[config.mk]
export PLATFORM = asap7
export DESIGN_NAME = spi_slave_phy
export DESIGN_NICKNAME = d
export VERILOG_FILES = /design/src/rtl/spi_slave_phy.sv
export SDC_FILE = /design/constraint.sdc
export NUM_CORES = 1
export LEC_CHECK = 0
export BUFFER_PORTS_ARGS = -buffer_cell BUFx2_ASAP7_75t_R
export CORE_MARGIN = 1
export CORE_UTILIZATION = 28
export CORNER = TC
export CTS_CLUSTER_DIAMETER = 15
export DETAILED_ROUTE_END_ITERATION = 16
export PLACE_DENSITY = 0.45
export SYNTH_ARGS = -nofsm -noshare
export SYNTH_HDL_FRONTEND = slang
export SYNTH_SLANG_ARGS = --single-unit
[constraint.sdc]
# times in ps, capacitances in fF
create_clock -name clk -period 350 [get_ports clk]
set_clock_uncertainty 5 [all_clocks]
set_input_delay 52.5 -clock clk [delete_from_list [all_inputs] [get_ports clk]]
set_output_delay 52.5 -clock clk [all_outputs]
set_load 2 [all_outputs]
[src/rtl/spi_slave_phy.sv]
// SPI slave bit engine, mode 0, MSB first, 8-bit frames.
// Pins are synchronised into clk; rx bytes and tx holding register are byte-level handshakes.
module spi_slave_phy #(
    parameter logic [7:0]  FILL_BYTE   = 8'hFF,
    parameter int unsigned SYNC_STAGES = 2
) (
    input  logic       clk,
    input  logic       reset_n,
    input  logic       spi_sck,
    input  logic       spi_cs_n,
    input  logic       spi_mosi,
    output logic       spi_miso,
    output logic       spi_miso_oe,
    output logic       rxPacketStart,
    output logic [7:0] rxData,
    output logic       rxDataRdySet,
    input  logic [7:0] txData,
    input  logic       txDataFull,
    output logic       txDataEmpty,
    output logic       txDataFullClr,
    output logic       txUnderrun
);

    typedef enum logic {
        IDLE,
        ACTIVE
    } state_t;

    logic [SYNC_STAGES-1:0] sck_sync_q;
    logic [SYNC_STAGES-1:0] cs_sync_q;
    logic [SYNC_STAGES-1:0] mosi_sync_q;
    logic                   sck_prev_q;
    logic                   cs_prev_q;

    logic sck_s, cs_s, mosi_s;
    logic sck_rise, sck_fall, cs_fall, cs_rise;

    state_t      state_q, state_d;
    logic [2:0]  bit_cnt_q, bit_cnt_d;
    logic        rise_seen_q, rise_seen_d;
    logic        first_q, first_d;
    logic [6:0]  rx_sh_q, rx_sh_d;
    logic [7:0]  rx_data_q, rx_data_d;
    logic        rx_start_q, rx_start_d;
    logic        byte_done_q, byte_done_d;
    logic        rdy_q, rdy_d;
    logic [6:0]  tx_sh_q, tx_sh_d;
    logic        miso_q, miso_d;
    logic        oe_q, oe_d;
    logic        empty_q, empty_d;
    logic        clr_q, clr_d;
    logic        under_q, under_d;

    logic        tx_load;
    logic        tx_boundary;
    logic [7:0]  rx_byte;

    always_ff @(posedge clk or negedge reset_n) begin
        if (!reset_n) begin
            sck_sync_q  <= '0;
            cs_sync_q   <= '1;
            mosi_sync_q <= '0;
            sck_prev_q  <= 1'b0;
            cs_prev_q   <= 1'b1;
        end else begin
            sck_sync_q  <= {sck_sync_q[SYNC_STAGES-2:0], spi_sck};
            cs_sync_q   <= {cs_sync_q[SYNC_STAGES-2:0], spi_cs_n};
            mosi_sync_q <= {mosi_sync_q[SYNC_STAGES-2:0], spi_mosi};
            sck_prev_q  <= sck_s;
            cs_prev_q   <= cs_s;
        end
    end

    assign sck_s    = sck_sync_q[SYNC_STAGES-1];
    assign cs_s     = cs_sync_q[SYNC_STAGES-1];
    assign mosi_s   = mosi_sync_q[SYNC_STAGES-1];
    assign sck_rise = sck_s & ~sck_prev_q;
    assign sck_fall = ~sck_s & sck_prev_q;
    assign cs_fall  = ~cs_s & cs_prev_q;
    assign cs_rise  = cs_s & ~cs_prev_q;
    assign rx_byte  = {rx_sh_q, mosi_s};

    always_ff @(posedge clk or negedge reset_n) begin
        if (!reset_n) begin
            state_q     <= IDLE;
            bit_cnt_q   <= '0;
            rise_seen_q <= 1'b0;
            first_q     <= 1'b0;
            rx_sh_q     <= '0;
            rx_data_q   <= '0;
            rx_start_q  <= 1'b0;
            byte_done_q <= 1'b0;
            rdy_q       <= 1'b0;
            tx_sh_q     <= FILL_BYTE[6:0];
            miso_q      <= 1'b1;
            oe_q        <= 1'b0;
            empty_q     <= 1'b1;
            clr_q       <= 1'b0;
            under_q     <= 1'b0;
        end else begin
            state_q     <= state_d;
            bit_cnt_q   <= bit_cnt_d;
            rise_seen_q <= rise_seen_d;
            first_q     <= first_d;
            rx_sh_q     <= rx_sh_d;
            rx_data_q   <= rx_data_d;
            rx_start_q  <= rx_start_d;
            byte_done_q <= byte_done_d;
            rdy_q       <= rdy_d;
            tx_sh_q     <= tx_sh_d;
            miso_q      <= miso_d;
            oe_q        <= oe_d;
            empty_q     <= empty_d;
            clr_q       <= clr_d;
            under_q     <= under_d;
        end
    end

    // Bit 7 of the tx shifter lives in miso_q; tx_sh_q holds the bits still to go.
    always_comb begin
        state_d     = state_q;
        bit_cnt_d   = bit_cnt_q;
        rise_seen_d = rise_seen_q;
        first_d     = first_q;
        rx_sh_d     = rx_sh_q;
        rx_data_d   = rx_data_q;
        rx_start_d  = rx_start_q;
        byte_done_d = 1'b0;
        rdy_d       = byte_done_q;
        tx_sh_d     = tx_sh_q;
        miso_d      = miso_q;
        oe_d        = oe_q;
        empty_d     = empty_q;
        clr_d       = 1'b0;
        under_d     = under_q;
        tx_load     = 1'b0;
        tx_boundary = 1'b0;

        case (state_q)
            IDLE: begin
                if (cs_fall) begin
                    state_d     = ACTIVE;
                    bit_cnt_d   = '0;
                    rise_seen_d = 1'b0;
                    first_d     = 1'b1;
                    under_d     = 1'b0;
                    oe_d        = 1'b1;
                    tx_load     = 1'b1;
                end
            end
            ACTIVE: begin
                if (cs_rise) begin
                    state_d   = IDLE;
                    bit_cnt_d = '0;
                    oe_d      = 1'b0;
                    miso_d    = 1'b1;
                    empty_d   = 1'b1;
                end else if (sck_rise) begin
                    rx_sh_d     = rx_byte[6:0];
                    bit_cnt_d   = bit_cnt_q + 3'd1;
                    rise_seen_d = 1'b1;
                    if (bit_cnt_q == 3'd7) begin
                        rx_data_d   = rx_byte;
                        rx_start_d  = first_q;
                        first_d     = 1'b0;
                        byte_done_d = 1'b1;
                        empty_d     = 1'b1;
                    end
                end else if (sck_fall) begin
                    if (bit_cnt_q != 3'd0) begin
                        miso_d  = tx_sh_q[6];
                        tx_sh_d = {tx_sh_q[5:0], 1'b1};
                    end else if (rise_seen_q) begin
                        tx_load     = 1'b1;
                        tx_boundary = 1'b1;
                    end
                end
            end
            default: state_d = IDLE;
        endcase

        if (tx_load) begin
            if (txDataFull) begin
                miso_d  = txData[7];
                tx_sh_d = txData[6:0];
                clr_d   = 1'b1;
                empty_d = 1'b0;
            end else begin
                miso_d  = FILL_BYTE[7];
                tx_sh_d = FILL_BYTE[6:0];
                empty_d = 1'b1;
                if (tx_boundary) begin
                    under_d = 1'b1;
                end
            end
        end
    end

    assign spi_miso      = miso_q;
    assign spi_miso_oe   = oe_q;
    assign rxPacketStart = rx_start_q;
    assign rxData        = rx_data_q;
    assign rxDataRdySet  = rdy_q;
    assign txDataEmpty   = empty_q;
    assign txDataFullClr = clr_q;
    assign txUnderrun    = under_q;

endmodule
==> metrics.md, run 1 <==
| Metric | Value |
|---|---|
| ANT nets after route | `0` |
| Crit path max-delay cell type | `DFFASRHQNx1` |
| Main combinational cell family by area after synthesis | `compound AO/OA/AOI/OAI gates` |
| Gate Count Post-Synth | `190` |
| Fmax | `3.254 GHz` |
| Worst-path clk slew | `about 41 ps` |
| Critical Path AT | `about 340 ps` |
| Final setup viols | `0` |
| Row count | `37` |
| Max Root-Sink Buffers | `2` |
| Global-route wire length before repair | `852 µm` |
| Global route total overflow | `0` |
| I/O Buffers | `28` |
| CP peak stage delay | `between 90 and 100 ps` |
| Worst Setup SP | `state_q` |
| Post-route insts no fill | `345` |
| Clock share of power | `0.204` |
| Die area | `around 150 µm²` |
| FF-to-FF Start | `state_q` |
| Clk Latency, worst-skew pair | `about 56 ps` |
| Placed cell count | `330` |
| Area grow syn2layout | `21.99%` |
| Worst setup SP type | `register` |
| Residual DRC | `0` |
| Final WL | `approximately 510 µm` |
| Most common flop cell mapped by yosys | `DFFASRHQNx1` |
| # nets final | `around 280` |
| Final period utilization | `0.8781` |
| CP Capture Point | `tx_sh_q[1]` |
| Worst Path Max Fanout | `13` |
| Yosys cell types | `29` |
| # H-tree levels | `2` |
| Post-CTS setup repair buffer count | `0` |
| Crit path cell chain | `INVx2 -> OR3x1 -> OAI21x1 -> AO32x1 -> AOI21x1` |
| WS Path Type | `reg2reg` |
| M4 Wirelength | `roughly 44 µm` |
| Leak | `between 0.02 and 0.025 µW` |
| Status | `finished clean` |
| Avg Cell Area, Syn | `0.1567 µm²` |
| Xor-xnor portion of the synthesized cell area | `0` |
| DP HPWL | `between 300 and 400 µm` |
| CTS Buf Count | `5` |
| Simple-Gate Fraction of Synth Area | `0.1528` |
| Initial Util | `0.2905` |
| Wl on M2 | `roughly 210 µm` |
| Largest net degree at the start of global routing | `34` |
| Root buf cell | `BUFx2` |
| Compound-cell area share of the yosys netlist | `0.1939` |
| Sequential Power Share | `0.513` |
| Tmin final | `just over 300 ps` |
| RSZ-0062 raised after global routing | `false` |
| Vias in the first global route | `approximately 1800` |
| Syn Std Cell Area | `slightly below 30 µm²` |
| NetSw | `approximately 130 µW` |
| Setup crit end kind | `register` |
| Worst hold path class | `in2reg` |
| Die span in y | `12.31 µm` |
| N_diodes | `0` |
| Die W | `12.31 µm` |
| Ports | `29` |
| Clk sink count | `44` |
| Number of cells on the critical path | `5` |
| Internal power | `about 250 µW` |
| #FFs+latches synth | `44` |
| Worst Reg-to-Reg Cells | `5` |
| Comb pwr share | `0.283` |
| Kind of cell adding the most delay to the critical path | `compound AO/OA/AOI/OAI gates` |
| GRT Total Usage | `0.04400` |
| Power Density | `around 11000 nW/µm²` |
| Cell area after layout | `between 30 and 40 µm²` |
| Max-slew violations | `0` |
| Adder-cell share of the synthesized area | `0.004407` |
| FFs w/ async S/R, synth | `1.000` |
| CORE AREA | `102.5 µm²` |
| Maximum vdd drop | `between 2000 and 3000 µV` |
| Buf+Inv Stages, Crit Path | `1` |
| Instance area at placement | `~35 µm²` |
| Final RePlAce weighted congestion | `between 0.5 and 0.6` |
| Fill cell count | `540` |
| DR pass1 iterations | `2` |
| Critical Path RT | `between 300 and 400 ps` |
| Fin Setup TNS | `0 ps` |
| Hold slack final | `around 6 ps` |
| Yosys warnings | `1` |
| Switching part of the total power | `0.3381` |
| Final Hold Violating Endpoints | `0` |
| Worst r2r dst | `tx_sh_q[1]` |
| Maxcap violations | `0` |
| Worst Tran Pin Value | `168.9 ps` |
| Routed len/inst | `1.470 µm` |
| DRT iter0 DRCs | `40` |
| Slew headroom | `0.4720` |
| Via density | `5.548` |
| R2r setup slk | `between 40 and 50 ps` |
| CTS tree | `done` |
| Register area share after synthesis | `0.5602` |
| Share of cells above drive strength 1 | `0.3247` |
| M3 wire len | `roughly 230 µm` |
| Vias | `1914` |
layer usage:
metal / vias up / part of all wire / global-route usage
M2: 1077 / 0.42 / 0.1026
M5: 0 / 0.039 / 0.01677
M3: 86 / 0.45 / 0.07930
M1: 728 / - / -
M7: - / 0 / 0
M6: 0 / 0 / 0
M4: 23 / 0.087 / 0.01914
stage by stage:
step / util / setup WS (ps) / total power [µW]
after CTS: 0.3515 / 41.50 / 387.5
after detailed placement: 0.3424 / 44.48 / 311.0
after floorplan: - / 97.82 / 286.9
after global routing: 0.3543 / 29.76 / 401.0
final: 0.3543 / 42.68 / 384.8
after global placement: 0.3424 / 50.98 / 310.6
cell type report:
class / instances / area, µm² / area share
Tie cell: 44 / 1.925 / 0.05299
Multi-Input combinational cell: 103 / 10.45 / 0.2878
Inverter: 35 / 1.662 / 0.04576
Timing Repair Buffer: 37 / 2.726 / 0.07507
Sequential cell: 44 / 16.68 / 0.4593
Clock buffer: 7 / 0.6415 / 0.01766
Clock inverter: 1 / 0.07290 / 0.002007
Tap cell: 74 / 2.158 / 0.05941
placed cells by master, fill, tap and decap left out, drive strengths merged, types with 5 or more instances in the layout:
cell,n
NAND2,5
DFFASRHQN,44
INV,36
TIEHI,44
AND2,31
AOI21,25
AO32,7
BUF,44
AO21,8
what timing repair did:
| action | CTS | global route |
|---|---|---|
| gates resized for setup | 0 | 0 |
| endpoints found under the hold margin | 3 | 4 |
| setup endpoints to repair | 0 | 0 |
| hold buffers | 3 | 4 |
state kept, by name, indices dropped and copies added (netlist names):
name and count:
bit_cnt_q 3, byte_done_q 1, cs_prev_q 1, cs_sync_q 2
first_q 1, mosi_sync_q 2, rise_seen_q 1, rxData 8
rxDataRdySet 1, rxPacketStart 1, rx_sh_q 7, sck_prev_q 1
sck_sync_q 2, spi_miso 1, spi_miso_oe 1, state_q 1
txDataEmpty 1, txDataFullClr 1, txUnderrun 1, tx_sh_q 7
worst min-delay path by stage:
stage	from	end	slack [ps]	cells past startpoint
after floorplan	reset_n	cs_prev_q	21	0
after global placement	sck_sync_q[0]	sck_sync_q[1]	42	1
after detailed placement	cs_sync_q[0]	cs_sync_q[1]	42	1
after CTS	spi_cs_n	cs_sync_q[0]	0.05	2
after global routing	txDataFull	txUnderrun	3	2
final	txDataFull	txUnderrun	6	2
power groups by stage:
| stage | combinational [µW] | clock [µW] | sequential [µW] |
|---|---|---|---|
| finish | 109 | 78.5 | 197 |
| global route | 116 | 84.6 | 200 |
| CTS | 109 | 80.6 | 198 |
| detailed placement | 109 | 0 | 202 |
| global placement | 108 | 0 | 202 |
| floorplan | 89.6 | 0 | 197 |
cells in the mapped netlist (2+ instances only):
master	number	area (µm²)
NAND2x1	5	0.4374
AND3x1	3	0.2624
OR3x1	4	0.3499
INVx2	2	0.1166
DFFASRHQNx1	44	16.68
AO21x1	8	0.6998
INVx1	31	1.356
BUFx6f	3	0.4374
AOI21x1	25	2.916
BUFx2	2	0.1458
OR2x2	3	0.2624
OA21x2	4	0.4082
AND2x2	31	2.712
OAI21x1	4	0.4666
AO32x1	7	0.8165
cell families (layout without fill, tap and decap cells):
family / count (synthesis) / in the layout
other: 1 / 44
adder cells (fa/ha/maj): 1 / 1
flip-flops: 44 / 44
buffers and inverters: 42 / 80
AND/OR/NAND/NOR: 51 / 51
AO/OA/AOI/OAI: 51 / 51
Note: power is estimated with default switching activity, not from simulation.
==> run 2: changes to the inputs <==
- ABC_AREA: not set -> 1
==> run 2 against run 1 <==
  * Sequential share of layout area about the same
  * Critical endpoint is now tx_sh_q[5]
  * Global-route usage decreased by 0.076 points
  * Clock power is 4.7% lower
  * Sequential cell count unchanged
  * Register-to-register slack gained 2 ps
  * Core utilization rose by 0.17 points
==> metrics.md, run 2 <==
| Metric | Value |
|---|---|
| Final WL | `about 480 µm` |
| CTS Buf Count | `5` |
| Worst Reg-to-Reg Cells | `7` |
| Worst-path clk slew | `39 ps` |
| Worst hold path class | `in2reg` |
| CTS tree | `done` |
| Vias in the first global route | `1812` |
| Critical Path RT | `slightly below 400 ps` |
| FFs w/ async S/R, synth | `1.000` |
| Initial Util | `0.2881` |
| Residual DRC | `0` |
| Register area | `around 17 µm²` |
| Final period utilization | `0.8719` |
| Multi-input gate area | `between 10 and 15 µm²` |
| Routed len/inst | `between 1 and 1.5 µm` |
| Sequential Power Share | `0.498` |
| I/O Buffers | `28` |
| WS Path Type | `reg2reg` |
| DRT iter0 DRCs | `33` |
| Fin Setup TNS | `0 ps` |
| DR pass1 iterations | `3` |
| Maxcap violations | `0` |
| Avg Cell Area, Syn | `between 0.15 and 0.2 µm²` |
| Clock share of power | `0.216` |
| Critical Path AT | `around 340 ps` |
| Number of cells on the critical path | `7` |
| Synth area leader | `DFFASRHQNx1` |
| Yosys warnings | `1` |
| Worst setup SP type | `register` |
| Global-route wire length before repair | `approximately 820 µm` |
| Worst Path Max Fanout | `11` |
| Status | `finished clean` |
| Die W | `12.24 µm` |
| Instance area at placement | `approximately 35 µm²` |
| GRT Total Usage | `0.04323` |
| Area grow syn2layout | `23.57%` |
| Gate Count Post-Synth | `approximately 190` |
| Min-delay src | `spi_sck` |
| Most frequent cells in the layout | `DFFASRHQNx1 (44), TIEHIx1 (44), INVx1 (40)` |
| Internal power | `between 200 and 250 µW` |
| Max Root-Sink Buffers | `2` |
| Clk sink count | `44` |
| Root buf cell | `BUFx2` |
| Slew headroom | `0.5815` |
| Worst r2r dst | `tx_sh_q[5]` |
| Synth top cells by count | `DFFASRHQNx1 (44), INVx1 (40), NOR2x1 (24)` |
| Most common cell in the synthesized netlist | `DFFASRHQNx1` |
| Final RePlAce weighted congestion | `slightly below 0.5` |
| Post-CTS setup repair buffer count | `0` |
| Die span in y | `12.24 µm` |
| Ports | `29` |
| Number of flip-flops under the largest register name | `8` |
| N_diodes | `0` |
| # hold bufs at CTS | `4` |
| Final setup viols | `0` |
| Maximum vdd drop | `roughly 2300 µV` |
| Most common flop cell mapped by yosys | `DFFASRHQNx1` |
| Largest net degree at the start of global routing | `27` |
| Final Hold Violating Endpoints | `0` |
| Vias | `around 1800` |
| Global route total overflow | `0` |
| Worst Hold End | `sck_sync_q[0]` |
| CP peak stage delay | `roughly 73 ps` |
| Kind of cell adding the most delay to the critical path | `simple AND/OR/NAND/NOR gates` |
| # H-tree levels | `2` |
| Crit path max-delay cell type | `DFFASRHQNx1` |
| Die area | `149.9 µm²` |
| Setup crit end kind | `register` |
| Fin util | `0.3561` |
| Top cells by area, synth | `DFFASRHQNx1 (57%), OAI21x1 (7.5%), NOR2x1 (7.1%)` |
| Comb pwr share | `0.286` |
| Top-area cell type share of the netlist area | `0.5677` |
| Via density | `around 5.1` |
| Share of cells above drive strength 1 | `0.2065` |
| # nets final | `290` |
| WHS Path Cells | `2` |
| Clk Latency, worst-skew pair | `around 55 ps` |
| Fill cell count | `554` |
| #FFs+latches synth | `44` |
| NetSw | `roughly 130 µW` |
| Buf+Inv Stages, Crit Path | `1` |
| Max-slew violations | `0` |
| Crit path cell chain | `INVx1 -> AO21x1 -> AND2x2 -> NAND2x1 -> NAND2x1 -> OAI21x1 -> OAI21x1` |
| Row count | `37` |
| CORE AREA | `approximately 100 µm²` |
| Fmax | `between 3 and 4 GHz` |
| FF-to-FF Start | `state_q` |
| Yosys cell types | `23` |
| RSZ-0062 raised after global routing | `false` |
| ANT nets after route | `0` |
| Tmin final | `approximately 310 ps` |
| CTS resizes | `0` |
| Cell area after layout | `about 36 µm²` |
| R2r setup slk | `45 ps` |
| Register area share after synthesis | `0.5677` |
| Syn Std Cell Area | `29.38 µm²` |
| DP HPWL | `between 300 and 400 µm` |
| Leak | `about 0.022 µW` |
| Worst Tran Pin Value | `between 100 and 150 ps` |
| Power Density | `approximately 9500 nW/µm²` |
| Switching part of the total power | `0.3640` |
## run 2: layer usage
layer  track usage  vias up  wire length [µm]
M7               0        -                 0
M6               0        0                 0
M5         0.01907        0                20
M4         0.01390       24                24
M3         0.08575       53               226
M2         0.09350      995               206
M1               -      721                 -
## run 2: how the worst max path moves through the flow
stage / slack, ps / endpoint / startpoint
2_1_floorplan: 77 / tx_sh_q[5] / cs_sync_q[1]
3_3_place_gp: 51 / tx_sh_q[4] / state_q
3_5_place_dp: 46 / tx_sh_q[2] / cs_prev_q
4_1_cts: 45 / tx_sh_q[2] / state_q
5_1_grt: 30 / tx_sh_q[2] / state_q
6_report: 45 / tx_sh_q[5] / state_q
## run 2: power by group through the flow
stage               clock, µW  combinational [µW]  sequential [µW]
floorplan                   0                82.2              175
global placement            0                98.8              177
detailed placement          0                99.1              177
CTS                      77.4                 100              173
global route             81.7                 106              174
finish                   74.8                98.9              172
## run 2: final cells by class
type                       count  share of cell area
tap                           74             0.05944
multi-input combinational    102              0.2823
timing repair buffer          37             0.07631
inverter                      42             0.05181
tie                           44             0.05301
sequential                    44              0.4594
clock buffer                   7             0.01767
## run 2: worst register-to-register path: cells and delay by family, from the launching register on
family,cells,stage delay [ps]
AND/OR/NAND/NOR,3,111
buffers and inverters,1,22
AO/OA/AOI/OAI,3,79
flip-flops,1,73
## run 2: cell families (layout without fill, tap and decap cells)
family / after synthesis / count (layout) / share of synthesized area
simple gates: 50 / 50 / 0.1578
compound gates: 52 / 52 / 0.1911
other cells: 1 / 44 / 0.001489
buf+inv: 47 / 86 / 0.08189
flops: 44 / 44 / 0.5677
## run 2: per-stage QoR
step                      power [µW]  setup WS (ps)  hold WS, ps  cells
after floorplan                257.7          76.51        20.83    237
after global placement         275.6          51.24        41.85    339
after detailed placement       276.0          46.36        42.29    339
after CTS                      350.0          44.64        3.275    350
after global routing           361.4          30.38       0.5561    350
final                          345.8          44.85        4.916    350
==> run 3: changes to the inputs <==
- HOLD_SLACK_MARGIN: not set -> 6.0
==> run 3 against run 2 <==
  * Clock-buffer cell count stayed put
  * Critical endpoint unchanged
  * Global-route usage about the same
  * Register-to-register slack barely moved
  * Highest routed layer unchanged
  * Non-clock buffer count rose by 3
  * Largest power group unchanged
  * Critical path depth unchanged
  * Sequential cell count unchanged
==> metrics.md, run 3 (synthesis gave the netlist of run 2 again) <==
| Metric | Value |
|---|---|
| Global route total overflow | `0` |
| Clock share of power | `0.216` |
| Crit path cell chain | `INVx1 -> AO21x1 -> AND2x2 -> NAND2x1 -> NAND2x1 -> OAI21x1 -> OAI21x1` |
| M3 wire len | `around 230 µm` |
| Global-route wire length before repair | `827 µm` |
| Clk sink count | `44` |
| # H-tree levels | `2` |
| Final RePlAce weighted congestion | `slightly below 0.5` |
| Routed len/inst | `1.360 µm` |
| Die span in y | `approximately 12 µm` |
| Fin util | `0.3582` |
| DP HPWL | `roughly 360 µm` |
| Fmax | `about 3.3 GHz` |
| Comb pwr share | `0.287` |
| Row count | `37` |
| RSZ-0062 raised after global routing | `false` |
| Critical Path RT | `approximately 380 ps` |
| Initial Util | `0.2881` |
| Status | `finished clean` |
| Setup crit end kind | `register` |
| Buf+Inv Stages, Crit Path | `1` |
| CTS Buf Count | `5` |
| Fill cell count | `560` |
| Most frequent cells in the layout | `DFFASRHQNx1 (44), TIEHIx1 (44), BUFx2 (41)` |
| Fin Setup TNS | `0 ps` |
| Tmin final | `between 300 and 400 ps` |
| I/O Buffers | `28` |
| NetSw | `~130 µW` |
| Max Root-Sink Buffers | `2` |
| Leak | `between 0.02 and 0.025 µW` |
| Worst-path clk slew | `between 30 and 40 ps` |
| DR pass1 iterations | `3` |
| Worst hold path class | `in2async` |
| Pre-CTS setup slack | `46.36 ps` |
| Power Density | `9486 nW/µm²` |
| Switching part of the total power | `0.3639` |
| Share of cells above drive strength 1 | `0.2151` |
| Final WL | `roughly 480 µm` |
| Post-route insts no fill | `roughly 350` |
| Worst setup SP type | `register` |
| Wl on M2 | `around 210 µm` |
| Critical Path AT | `340 ps` |
| Total power | `between 300 and 400 µW` |
| Max-slew violations | `0` |
| CTS resizes | `0` |
| Placed cell count | `between 300 and 400` |
| Die area | `~150 µm²` |
| Final worst slack | `between 40 and 50 ps` |
| Maximum vdd drop | `around 2300 µV` |
| Slew headroom | `0.5814` |
| Register area | `about 17 µm²` |
| Ports | `29` |
| CP peak stage delay | `between 70 and 80 ps` |
| Die W | `between 10 and 15 µm` |
| Root buf cell | `BUFx2` |
| M4 Wirelength | `between 20 and 30 µm` |
| CTS tree | `done` |
| Vias in the first global route | `around 1800` |
| Residual DRC | `0` |
| Post-CTS setup repair buffer count | `0` |
| Via density | `5.113` |
| Crit path max-delay cell type | `DFFASRHQNx1` |
| Maxcap violations | `0` |
| Vias | `around 1800` |
| Number of flip-flops under the largest register name | `8` |
| Multi-input gate area | `just over 10 µm²` |
| DRT iter0 DRCs | `34` |
| # nets final | `293` |
| GRT Total Usage | `0.04338` |
| Worst Path Max Fanout | `11` |
| Kind of cell adding the most delay to the critical path | `simple AND/OR/NAND/NOR gates` |
| N_diodes | `0` |
| Area grow syn2layout | `24.32%` |
| ANT nets after route | `0` |
| Worst Tran Pin Value | `134.0 ps` |
| Final Hold Violating Endpoints | `0` |
| Largest net degree at the start of global routing | `27` |
| CORE AREA | `between 100 and 150 µm²` |
| Sequential Power Share | `0.497` |
| Internal power | `roughly 220 µW` |
| # hold bufs at CTS | `7` |
| Clk Latency, worst-skew pair | `between 50 and 60 ps` |
| Final setup viols | `0` |
| Final period utilization | `0.8719` |
| WS Path Type | `reg2reg` |
run 3: cell count changes in the layout (fill, tap and decap cells not counted), sizes merged:
cell,delta
BUF,+3
run 3: per-stage QoR:
| step | area [µm²] | hold WS, ps |
|---|---|---|
| finish | 36.52 | 6.773 |
| global route | 36.52 | 6.823 |
| CTS | 36.52 | 9.539 |
| detailed placement | 35.37 | 42.29 |
| global placement | 35.37 | 41.85 |
| floorplan | 31.26 | 20.83 |
run 3: area by class of cell:
class                   instances  area share
inverters                      42     0.05150
tie cells                      44     0.05269
flip-flops and latches         44      0.4567
well taps                      74     0.05908
repair buffers                 40     0.08184
clock buffers                   7     0.01756
multi-input cells             102      0.2806
run 3: layer usage:
metal | GRT usage | share of wire
M7 | 0 | 0
M6 | 0 | 0
M5 | 0.01907 | 0.042
M2 | 0.09325 | 0.43
M3 | 0.08636 | 0.47
M4 | 0.01417 | 0.054
run 3: path summary, 6_finish.rpt:
path	cells past startpoint	startpoint	slack (ps)	endpoint
worst max-delay path	7	state_q	45	tx_sh_q[5]
worst min register to register	1	byte_done_q	36	rxDataRdySet
worst max register to register	7	state_q	45	tx_sh_q[5]
min in group clk	3	spi_mosi	19	mosi_sync_q[0]
max in group asynchronous	2	reset_n	241	rx_sh_q[1]
worst min-delay path	1	reset_n	7	sck_sync_q[0]
run 3: power groups by stage:
stage | logic (µW) | registers (µW) | clock network [µW]
finish | 99.5 | 172 | 74.8
global route | 106 | 174 | 81.7
CTS | 101 | 173 | 77.4
detailed placement | 99.1 | 177 | 0
global placement | 98.8 | 177 | 0
floorplan | 82.2 | 175 | 0
